$ cat src/rtl/dac_spi_pkg.sv
`default_nettype none
// +----------------------------------------------------------------------+
// | dac_spi_pkg : shared types and frame layout for the DAC SPI transmit  |
// | Revision    : 1.0                                                     |
// +----------------------------------------------------------------------+
package dac_spi_pkg;

    typedef enum logic [2:0] {
        ST_IDLE  = 3'd0,
        ST_SETUP = 3'd1,
        ST_SHIFT = 3'd2,
        ST_HOLD  = 3'd3,
        ST_LDAC  = 3'd4
    } state_t;

    localparam int FRAME_W      = 16;
    localparam int DATA_W       = 10;
    localparam int BIT_CNT_W    = 5;
    localparam int POS_BUF      = 14;
    localparam int POS_GA_N     = 13;
    localparam int POS_SHDN_N   = 12;
    localparam int POS_DATA_LSB = 2;
    localparam logic [POS_DATA_LSB-1:0] FRAME_PAD = 2'b00;

    // MCP4911 write command: bit 15 selects the DAC register and is always 0.
    function automatic logic [FRAME_W-1:0] build_frame(
        input logic              cfg_buf,
        input logic              cfg_ga_n,
        input logic              cfg_shdn_n,
        input logic [DATA_W-1:0] data
    );
        logic [FRAME_W-1:0] f;
        f                            = '0;
        f[POS_BUF]                   = cfg_buf;
        f[POS_GA_N]                  = cfg_ga_n;
        f[POS_SHDN_N]                = cfg_shdn_n;
        f[POS_DATA_LSB +: DATA_W]    = data;
        f[POS_DATA_LSB-1:0]          = FRAME_PAD;
        return f;
    endfunction

endpackage
`default_nettype wire

$ cat src/rtl/dac_spi_tx_if.sv
`default_nettype none
// +----------------------------------------------------------------------+
// | dac_spi_tx_if : sample input and DAC pin bundle for dac_spi_tx        |
// | Revision      : 1.0                                                   |
// +----------------------------------------------------------------------+
interface dac_spi_tx_if;
    import dac_spi_pkg::*;

    logic [DATA_W-1:0] data_in;
    logic              load;
    logic              dac_sck;
    logic              dac_cs_n;
    logic              dac_sdi;
    logic              dac_ld_n;
    logic              busy;
    logic              overrun;

    modport master (
        input  data_in, load,
        output dac_sck, dac_cs_n, dac_sdi, dac_ld_n, busy, overrun
    );

    modport slave (
        output data_in, load,
        input  dac_sck, dac_cs_n, dac_sdi, dac_ld_n, busy, overrun
    );
endinterface
`default_nettype wire

$ cat src/rtl/sck_tick_gen.sv
`default_nettype none
// +----------------------------------------------------------------------+
// | sck_tick_gen : one-cycle tick every CLK_DIV sysclk cycles while en    |
// | Revision     : 1.0                                                    |
// +----------------------------------------------------------------------+
module sck_tick_gen #(
    parameter int CLK_DIV = 25
) (
    input  logic sysclk,
    input  logic rst_n,
    input  logic en,
    output logic tick
);
    localparam int                c_cnt_w = (CLK_DIV > 1) ? $clog2(CLK_DIV) : 1;
    localparam logic [c_cnt_w-1:0] c_last = c_cnt_w'(CLK_DIV - 1);

    logic [c_cnt_w-1:0] r_div_cnt;

    // Held at zero while disabled so every frame starts on a full tick.
    always_ff @(posedge sysclk) begin
        if (!rst_n) begin
            r_div_cnt <= '0;
        end else if (!en || (r_div_cnt == c_last)) begin
            r_div_cnt <= '0;
        end else begin
            r_div_cnt <= r_div_cnt + c_cnt_w'(1);
        end
    end

    assign tick = en && (r_div_cnt == c_last);
endmodule
`default_nettype wire

$ cat src/rtl/dac_spi_tx.sv
`default_nettype none
// +----------------------------------------------------------------------+
// | dac_spi_tx : serialises 10-bit samples to an MCP4911-class SPI DAC    |
// | Option     : DAC_SPI_SKID_EN adds a one-entry sample holding register |
// | Revision   : 1.0                                                      |
// +----------------------------------------------------------------------+
module dac_spi_tx
    import dac_spi_pkg::*;
#(
    parameter int   CLK_DIV    = 25,
    parameter logic CFG_BUF    = 1'b0,
    parameter logic CFG_GA_N   = 1'b1,
    parameter logic CFG_SHDN_N = 1'b1
) (
    input  logic         sysclk,
    input  logic         rst_n,
    dac_spi_tx_if.master bus
);
    localparam logic [BIT_CNT_W-1:0] c_last_bit = BIT_CNT_W'(FRAME_W);

    state_t               r_state, w_state_nxt;
    logic [FRAME_W-1:0]   r_shift, w_shift_nxt;
    logic [BIT_CNT_W-1:0] r_bit_cnt, w_bit_cnt_nxt;
    logic                 r_sck, w_sck_nxt;
    logic                 r_cs_n, w_cs_n_nxt;
    logic                 r_ld_n, w_ld_n_nxt;
    logic                 r_busy, w_busy_nxt;
    logic                 r_overrun, w_overrun_nxt;
    logic                 w_tick, w_tick_en, w_start;
    logic [FRAME_W-1:0]   w_new_frame, w_start_frame;

`ifdef DAC_SPI_SKID_EN
    logic                 r_hold_vld, w_hold_vld_nxt;
    logic [FRAME_W-1:0]   r_hold_frame, w_hold_frame_nxt;
`else
`endif

    assign w_new_frame = build_frame(CFG_BUF, CFG_GA_N, CFG_SHDN_N, bus.data_in);
    assign w_tick_en   = (r_state != ST_IDLE);

    sck_tick_gen #(.CLK_DIV(CLK_DIV)) u_tick_gen (
        .sysclk (sysclk),
        .rst_n  (rst_n),
        .en     (w_tick_en),
        .tick   (w_tick)
    );

    always_comb begin
        w_state_nxt   = r_state;
        w_shift_nxt   = r_shift;
        w_bit_cnt_nxt = r_bit_cnt;
        w_sck_nxt     = r_sck;
        w_cs_n_nxt    = r_cs_n;
        w_ld_n_nxt    = r_ld_n;
        w_busy_nxt    = r_busy;
        w_overrun_nxt = r_overrun;
        w_start       = 1'b0;
        w_start_frame = w_new_frame;
`ifdef DAC_SPI_SKID_EN
        w_hold_vld_nxt   = r_hold_vld;
        w_hold_frame_nxt = r_hold_frame;
        // Busy includes the last LDAC cycle; the newest sample always wins.
        if (r_busy && bus.load) begin
            if (r_hold_vld) begin
                w_overrun_nxt = 1'b1;
            end
            w_hold_vld_nxt   = 1'b1;
            w_hold_frame_nxt = w_new_frame;
        end
`else
        if (r_busy && bus.load) begin
            w_overrun_nxt = 1'b1;
        end
`endif

        case (r_state)
            ST_IDLE: begin
                if (bus.load) begin
                    w_start = 1'b1;
                end
            end
            ST_SETUP: begin
                if (w_tick) begin
                    w_state_nxt = ST_SHIFT;
                    w_sck_nxt   = 1'b1;
                end
            end
            ST_SHIFT: begin
                // The extra low half-period after the last fall gives CS_n hold time.
                if (w_tick) begin
                    if (r_sck) begin
                        w_sck_nxt     = 1'b0;
                        w_bit_cnt_nxt = r_bit_cnt + BIT_CNT_W'(1);
                        w_shift_nxt   = {r_shift[FRAME_W-2:0], 1'b0};
                    end else if (r_bit_cnt == c_last_bit) begin
                        w_state_nxt = ST_HOLD;
                        w_cs_n_nxt  = 1'b1;
                    end else begin
                        w_sck_nxt = 1'b1;
                    end
                end
            end
            ST_HOLD: begin
                if (w_tick) begin
                    w_state_nxt = ST_LDAC;
                    w_ld_n_nxt  = 1'b0;
                end
            end
            ST_LDAC: begin
                if (w_tick) begin
                    w_state_nxt = ST_IDLE;
                    w_ld_n_nxt  = 1'b1;
                    w_busy_nxt  = 1'b0;
`ifdef DAC_SPI_SKID_EN
                    if (r_hold_vld || bus.load) begin
                        w_start        = 1'b1;
                        w_start_frame  = bus.load ? w_new_frame : r_hold_frame;
                        w_hold_vld_nxt = 1'b0;
                    end
`else
`endif
                end
            end
            default: begin
                w_state_nxt = ST_IDLE;
            end
        endcase

        if (w_start) begin
            w_state_nxt   = ST_SETUP;
            w_shift_nxt   = w_start_frame;
            w_bit_cnt_nxt = '0;
            w_sck_nxt     = 1'b0;
            w_cs_n_nxt    = 1'b0;
            w_ld_n_nxt    = 1'b1;
            w_busy_nxt    = 1'b1;
        end
    end

    always_ff @(posedge sysclk) begin
        if (!rst_n) begin
            r_state   <= ST_IDLE;
            r_shift   <= '0;
            r_bit_cnt <= '0;
            r_sck     <= 1'b0;
            r_cs_n    <= 1'b1;
            r_ld_n    <= 1'b1;
            r_busy    <= 1'b0;
            r_overrun <= 1'b0;
        end else begin
            r_state   <= w_state_nxt;
            r_shift   <= w_shift_nxt;
            r_bit_cnt <= w_bit_cnt_nxt;
            r_sck     <= w_sck_nxt;
            r_cs_n    <= w_cs_n_nxt;
            r_ld_n    <= w_ld_n_nxt;
            r_busy    <= w_busy_nxt;
            r_overrun <= w_overrun_nxt;
        end
    end

`ifdef DAC_SPI_SKID_EN
    always_ff @(posedge sysclk) begin
        if (!rst_n) begin
            r_hold_vld   <= 1'b0;
            r_hold_frame <= '0;
        end else begin
            r_hold_vld   <= w_hold_vld_nxt;
            r_hold_frame <= w_hold_frame_nxt;
        end
    end
`else
`endif

    assign bus.dac_sck  = r_sck;
    assign bus.dac_cs_n = r_cs_n;
    assign bus.dac_sdi  = r_shift[FRAME_W-1];
    assign bus.dac_ld_n = r_ld_n;
    assign bus.busy     = r_busy;
    assign bus.overrun  = r_overrun;
endmodule
`default_nettype wire

$ cat src/flat_wrapper.sv
// flat-port wrapper written by rule: the top's interface ports become plain ports
module dac_spi_tx_flat import dac_spi_pkg::*;
#(
    parameter int   CLK_DIV    = 25,
    parameter logic CFG_BUF    = 1'b0,
    parameter logic CFG_GA_N   = 1'b1,
    parameter logic CFG_SHDN_N = 1'b1
)
  (sysclk, rst_n, bus_data_in, bus_load, bus_dac_sck, bus_dac_cs_n, bus_dac_sdi, bus_dac_ld_n, bus_busy, bus_overrun);
  dac_spi_tx_if bus_i ();
  input  logic sysclk;
  input  logic rst_n;
  input wire logic [$bits(bus_i.data_in)-1:0] bus_data_in;
  input wire logic [$bits(bus_i.load)-1:0] bus_load;
  output wire logic [$bits(bus_i.dac_sck)-1:0] bus_dac_sck;
  output wire logic [$bits(bus_i.dac_cs_n)-1:0] bus_dac_cs_n;
  output wire logic [$bits(bus_i.dac_sdi)-1:0] bus_dac_sdi;
  output wire logic [$bits(bus_i.dac_ld_n)-1:0] bus_dac_ld_n;
  output wire logic [$bits(bus_i.busy)-1:0] bus_busy;
  output wire logic [$bits(bus_i.overrun)-1:0] bus_overrun;
  assign bus_i.data_in = bus_data_in;
  assign bus_i.load = bus_load;
  assign bus_dac_sck = bus_i.dac_sck;
  assign bus_dac_cs_n = bus_i.dac_cs_n;
  assign bus_dac_sdi = bus_i.dac_sdi;
  assign bus_dac_ld_n = bus_i.dac_ld_n;
  assign bus_busy = bus_i.busy;
  assign bus_overrun = bus_i.overrun;
  dac_spi_tx #(.CLK_DIV(CLK_DIV), .CFG_BUF(CFG_BUF), .CFG_GA_N(CFG_GA_N), .CFG_SHDN_N(CFG_SHDN_N)) u_core (.sysclk(sysclk), .rst_n(rst_n), .bus(bus_i));
endmodule
$ cat config.mk
export PLATFORM = ihp-sg13g2
export DESIGN_NAME = dac_spi_tx_flat
export DESIGN_NICKNAME = d
export VERILOG_FILES = /design/src/rtl/dac_spi_pkg.sv /design/src/rtl/dac_spi_tx_if.sv /design/src/rtl/sck_tick_gen.sv /design/src/rtl/dac_spi_tx.sv /design/src/flat_wrapper.sv
export SDC_FILE = /design/constraint.sdc
export NUM_CORES = 1
export LEC_CHECK = 0
export ABC_AREA = 0
export BUFFER_PORTS_ARGS = -buffer_cell sg13g2_buf_2
export CORE_AREA = 25 25 109 95
export CTS_CLUSTER_DIAMETER = 200
export DETAILED_ROUTE_END_ITERATION = 16
export DIE_AREA = 0 0 134 120
export PLACE_DENSITY = 0.84
export SETUP_SLACK_MARGIN = 0.2
export SYNTH_ARGS = -nofsm -noshare
export SYNTH_HDL_FRONTEND = slang
export SYNTH_HIERARCHICAL = 1
export SYNTH_SLANG_ARGS = --single-unit
$ cat constraint.sdc
create_clock -name sysclk -period 1.75 [get_ports sysclk]
set_input_delay 0.2625 -clock sysclk [delete_from_list [all_inputs] [get_ports sysclk]]
set_output_delay 0.2625 -clock sysclk [all_outputs]
set_load 0.02 [all_outputs]
==> metrics.cfg, run 1 <==
[power]
p_total_mw = 1.46
leakage_nw = 145
vdd_drop_max_uv = 2830
power_density_nw_per_um2 = 415

[worst_setup_path]
cp-end-kind = flop
worst-endpoint-arrival_ns = 1.52
r2r_cells = 8
crit_family = simple AND/OR/NAND/NOR gates
critical_path_class = reg2reg
worstPathRequired_ns = 1.84
path_buf_inv = 1
worstPathMaxFanout = 7
cp_cell_sequence = nand2b_2 > nor2_2 > and3_2 > and3_2 > and2_2 > buf_1 > o21ai_1 > a21oi_1
slowest_delay_ns = 0.22
cpMaxStageDelayCell = dfrbpq_1
crit_path_start_kind = flop
crit_cells = 8
cpMostUsedCell = and3_2

[logic_synthesis]
synth.avg_cell_area_sq_um = 17.0
ys_top_cells_by_count = dfrbpq_1, o21ai_1, a21oi_1
seq_area_frac_synth_pct = 50.2
yosysUniqueCellTypes = 36
ys_seq_elements = 32
synth_ff_type = dfrbpq_1
syn_inst = 184
netlist.area_leader.share_pct = 50.2
synth_area_sq_um = 3120
yosysMostFrequentCell = dfrbpq_1
yosys.area.top_type = dfrbpq_1
synth_area_leaders = dfrbpq_1, o21ai_1, a21oi_1
yosys_warnings = 5

[route]
drt_iter0_markers = 119
wl_metal3_microns = 2150
wl_per_cell_microns = 19.5
metal2_length_microns = 2500
antenna_left = 0
via_per_inst = 5.39
route.detailed.drc = 0
wl_microns = 4730
wl_metal4_microns = 66
vias = 1305
dr.pass1.iters = 4

[timing]
grt_setup_unrepaired = false
fin_setup_tns_ns = 0
tightest_slew_ns = 0.254
max_slew_margin_pct = 89.9
final.min_clock_period_ns = 1.43
clock_skew_ns = 0.00363
final_hold_viol_count = 0
setup_viol = 0
max_freq_mhz = 699
drv_fanout = 0
fin_crit_sh_pct = 81.7
final_max_slew_viol_count = 0

[die]
core_area_sq_um = 5680
start_util_pct = 54.9
die_area_sq_um = 16100
fp-row-count = 18
die_w_microns = 134
tap_cells = 0
ioPinCount = 19
die_h_microns = 120

[clocking]
root_buffer = buf_4
cts_buffer_depth = 2
insertion_delay_ns = 0.22
post-cts-setup-buffer-count = 0
cts.sinks = 32
clk_pin_slew_ns = 0.04
cts_buffers = 9
cts_tree = done
htree_levels = 3

[global_route]
overflow = 0
grtUsageTotal_pct = 4.41
grt_max_degree = 9
grt_pass1_wl_microns = 7730
grt_antenna_before_repair = 0
grt_pass1_vias = 1329

[cells_and_area]
diodes = 0
seq_area_sq_um = 1570
multi_input_comb_area_sq_um = 1300
area_growth_pct = 12.5
filler_cell_count = 325
drive_above_1_share_pct = 14.5
fin_area_sq_um = 3510
layout.nets = 257

[placement]
placed_cell_area_sq_um = 3380
routabilityCongestion = 0.472
port_buffers = 18
dpl.hpwl_microns = 3710

[job]
maxCapViolCount = 0

[worst_hold_path]
min_path_cells = 3
hold_path_class = in2reg

[status]
status = finished, final reports clean

[cells by family after synthesis]
| logic type | after synthesis | share of synthesized area [%] |
|---|---|---|
| and+or+nand+nor | 75 | 22.7 |
| other | 2 | 0.465 |
| DFF | 32 | 50.2 |
| buffers and inverters | 17 | 7.67 |
| AOI/OAI and AO/OA | 49 | 14.8 |
| xor gates and xnor gates | 9 | 4.19 |
[path summary, 6_finish.rpt]
kind,startpoint,to,slack [ns]
max,u_core/u_tick_gen/r_div_cnt[2],u_core/r_shift[10],0.32
min,bus_data_in[0],u_core/r_shift[2],0.23
max reg2reg,u_core/u_tick_gen/r_div_cnt[2],u_core/r_shift[10],0.32
min reg2reg,u_core/bus.overrun,u_core/bus.overrun,0.30
[metrics by stage]
step / utilization, % / hold slack (ns) / setup slack [ns] / cells
detailed placement: 59.5 / 0.288 / 0.311 / 233
finish: 61.8 / 0.228 / 0.320 / 242
global route: 61.8 / 0.212 / 0.215 / 242
global placement: 59.5 / 0.288 / 0.403 / 233
CTS: 61.8 / 0.213 / 0.295 / 242
floorplan: - / 0.273 / 0.505 / 214
[sequential cells by signal (all words and copies together) (netlist names)]
signal and count:
u_core/u_tick_gen/r_div_cnt 5, u_core/bus.overrun 1, u_core/bus.dac_sck 1, u_core/r_shift 14
u_core/r_state 3, u_core/bus.dac_cs_n 1, u_core/bus.dac_ld_n 1, u_core/r_bit_cnt 5
u_core/bus.busy 1
[layout make-up]
class | count | area share (%)
flip-flops and latches | 32 | 44.7
multi-input cells | 133 | 37.0
repair buffers | 29 | 6.93
tie cells | 32 | 6.61
clock buffers | 9 | 3.72
inverters | 7 | 1.09
[cell usage in the layout, fill, tap and decap left out, types with 2 or more instances in the layout]
cell type  netlist  layout
dfrbpq_1        32      32
tiehi            2      32
o21ai_1         24      24
a21oi_1         20      20
buf_2            3      18
nor2_1          16      16
nand2_1         14      14
buf_1            1      11
buf_4            2       9
nand3b_1         9       9
nor3_1           8       8
inv_1            7       7
xor2_1           5       5
nor2b_1          4       4
xnor2_1          4       4
nand3_1          3       3
nor2_2           2       2
and3_2           1       2
or2_1            2       2
nor4_1           2       2
nand2b_1         2       2
a22oi_1          2       2
and2_1           2       2
a21o_1           2       2
nand4_1          2       2
[layer usage]
layer | track usage [%] | part of all wire (%) | vias to the layer above
Metal5 | 0 | 0 | -
Metal2 | 10.6 | 53 | 545
Metal1 | - | - | 747
Metal3 | 7.40 | 46 | 13
Metal4 | 0 | 1.4 | 0
[tightest hold or removal path: cells and delay by family]
kind | cells | cell delay [ns]
AOI/OAI and AO/OA | 1 | 0.05
and+or+nand+nor | 1 | 0.03
buffers and inverters | 1 | 0.06
[report_power, final]
group          total (mW)  internal (mW)  switching (mW)
sequential           1.03           1.02          0.0115
combinational      0.0869         0.0353          0.0516
clock               0.340          0.187           0.152
[repair_timing]
action                                  CTS  global route
endpoints found under the setup margin    0             2
hold buffers                              0             0
gates resized for setup                   0             1
(Power assumes the default switching activity.)
==> run 2, diff against run 1 <==
Clock period 1.75 ns to 1.4 ns, I/O delays scaled along.
==> run 2 against run 1 <==
Effect of this change: critical path depth unchanged; power up 31%; hold slack worse by 0.062 ns; critical path type unchanged; largest cell class unchanged; largest power group unchanged; highest routed layer unchanged.
==> metrics.cfg, run 2 (synthesized netlist as in run 1, its figures left out) <==
[worst_setup_path]
worstPathRequired_ns = 1.49  ; -0.35 ns
cp-end-kind = flop
crit_family = simple AND/OR/NAND/NOR gates
critical_path_class = reg2reg
slowest_delay_ns = 0.19  ; -0.03 ns
cpMaxStageDelayCell = dfrbpq_2
cp_cell_sequence = nand2b_2 > nor2_2 > and3_2 > and3_2 > and2_2 > buf_8 > o21ai_1 > a21oi_1
worst-endpoint-arrival_ns = 1.32  ; -0.20 ns
path_buf_inv = 1  ; unchanged
cpMostUsedCell = and3_2
crit_path_start_kind = flop
worstPathMaxFanout = 8  ; +1

[clocking]
clk_pin_slew_ns = 0.04  ; about the same
cts_tree = done
cts_hold_buf = 0  ; unchanged
insertion_delay_ns = 0.22  ; about the same
cts_buffer_depth = 2  ; unchanged
cts.sinks = 32  ; unchanged
root_buffer = buf_4
cts_buffers = 9  ; unchanged
htree_levels = 3  ; unchanged

[job]
maxCapViolCount = 0  ; unchanged

[power]
power_density_nw_per_um2 = 510  ; +23%
vdd_drop_max_uv = 3280  ; +16%
leakage_nw = 140  ; -3.3%
p_total_mw = 1.90  ; +31%

[route]
vias = 1440  ; +10%
wl_microns = 5230  ; +11%
antenna_left = 0  ; unchanged
drt_iter0_markers = 111  ; -6.7%
via_per_inst = 5.52  ; +2.3%
route.detailed.drc = 0  ; unchanged
dr.pass1.iters = 4  ; unchanged
wl_per_cell_microns = 20.0  ; +2.6%

[placement]
placed_cell_area_sq_um = 3400  ; +0.48%
port_buffers = 18  ; unchanged
numPlacedInstances = 232  ; -0.43%
routabilityCongestion = 0.472  ; +0.15%
dpl.hpwl_microns = 3810  ; +2.7%

[timing]
drv_fanout = 0  ; unchanged
grt_setup_unrepaired = true
final.min_clock_period_ns = 1.23  ; -0.201 ns
final_max_slew_viol_count = 0  ; unchanged
setup_viol = 0  ; unchanged
clock_skew_ns = 0.00478  ; +0.00115 ns
fin_crit_sh_pct = 87.8  ; +6.0 points
tightest_slew_ns = 0.271  ; +0.0163 ns
final_hold_viol_count = 0  ; unchanged
max_slew_margin_pct = 89.2  ; -0.65 points
fin_setup_tns_ns = 0  ; unchanged
max_freq_mhz = 814  ; +16%

[cells_and_area]
fin_cells = 261  ; +7.9%
filler_cell_count = 291  ; -10%
drive_above_1_share_pct = 19.2  ; +4.7 points
reg_top3 = u_core/r_shift (14), u_core/r_bit_cnt (5), u_core/u_tick_gen/r_div_cnt (5)
layout_common_cells = tiehi, dfrbpq_1, buf_1, o21ai_1
final_core_util_pct = 65.6  ; +3.9 points
fin_area_sq_um = 3730  ; +6.3%
area_growth_pct = 19.5
final_common_cell = tiehi
layout.nets = 269  ; +4.7%
top_register = u_core/r_shift
largest_reg_flops = 14  ; unchanged
diodes = 0  ; unchanged

[worst_hold_path]
hold_path_class = in2reg

[global_route]
grt_pass1_wl_microns = 8260  ; +6.9%
grt_antenna_before_repair = 0  ; unchanged
grt_pass1_vias = 1426  ; +7.3%
grt_max_degree = 9  ; unchanged
grtUsageTotal_pct = 4.75  ; +0.34 points
overflow = 0  ; unchanged

[die]
ioPinCount = 19  ; unchanged
die_w_microns = 134  ; unchanged
die_area_sq_um = 16100  ; unchanged
fp-row-count = 18  ; unchanged
tap_cells = 0  ; unchanged
core_area_sq_um = 5680  ; unchanged
die_h_microns = 120  ; unchanged
start_util_pct = 54.9  ; unchanged

[status]
status = finished, final reports clean

[run 2: cell types whose count changed in the layout (fill, tap and decap cells not counted), moves of 3 or more]
| cell | delta |
|---|---|
| nand2_2 | +3 |
| buf_1 | +15 |
| nand2_1 | -3 |
| dfrbpq_2 | +5 |
| dfrbpq_1 | -5 |
[run 2: final cells by class]
type	count	area, sq um	share of cell area (%)
clock buffer	16	181	4.86
inverter	7	38.1	1.02
multi-input combinational	133	1330	35.7
sequential	32	1580	42.3
tie	32	232	6.23
timing repair buffer	41	372	9.97
[run 2: power breakdown]
part	switching (mW)	internal, mW
clock	0.214	0.291
sequential	0.0142	1.27
combinational	0.0665	0.0445
[run 2: repair_timing]
action / in CTS / in global routing
setup buffers: 10 / 3
gates resized for setup: 5 / 6
pin swaps: 1 / 9
endpoints found under the setup margin: 16 / 18
[run 2: metrics by stage]
step	hold WS [ns]	worst slack, ns
final	0.167	0.171
after global routing	0.152	0.114
after CTS	0.155	0.205
after detailed placement	0.282	0.0777
after global placement	0.282	0.141
after floorplan	0.273	0.210
[run 2: worst paths after layout]
path | start | endpoint | slack [ns] | cells after the start
setup / recovery | u_core/u_tick_gen/r_div_cnt[2] | u_core/r_shift[6] | 0.17 | 8
hold / removal | bus_data_in[0] | u_core/r_shift[2] | 0.17 | 3
setup reg to reg | u_core/u_tick_gen/r_div_cnt[2] | u_core/r_shift[6] | 0.17 | 8
hold reg to reg | u_core/r_shift[13] | u_core/r_shift[14] | 0.29 | 2
[run 2: metal layers]
metal	up-vias	part of all wire (%)	wire (microns)	global-route usage, %
Metal1	781	-	-	-
Metal2	629	53	2790	11.8
Metal3	30	44	2310	7.71
Metal4	0	2.4	123	0
Metal5	-	0	0	0
[run 2: worst min-delay path, delay by kind of cell]
kind	cells	cell delay (ns)
compound gates	1	0.05
simple gates	1	0.03
buf+inv	1	0.06
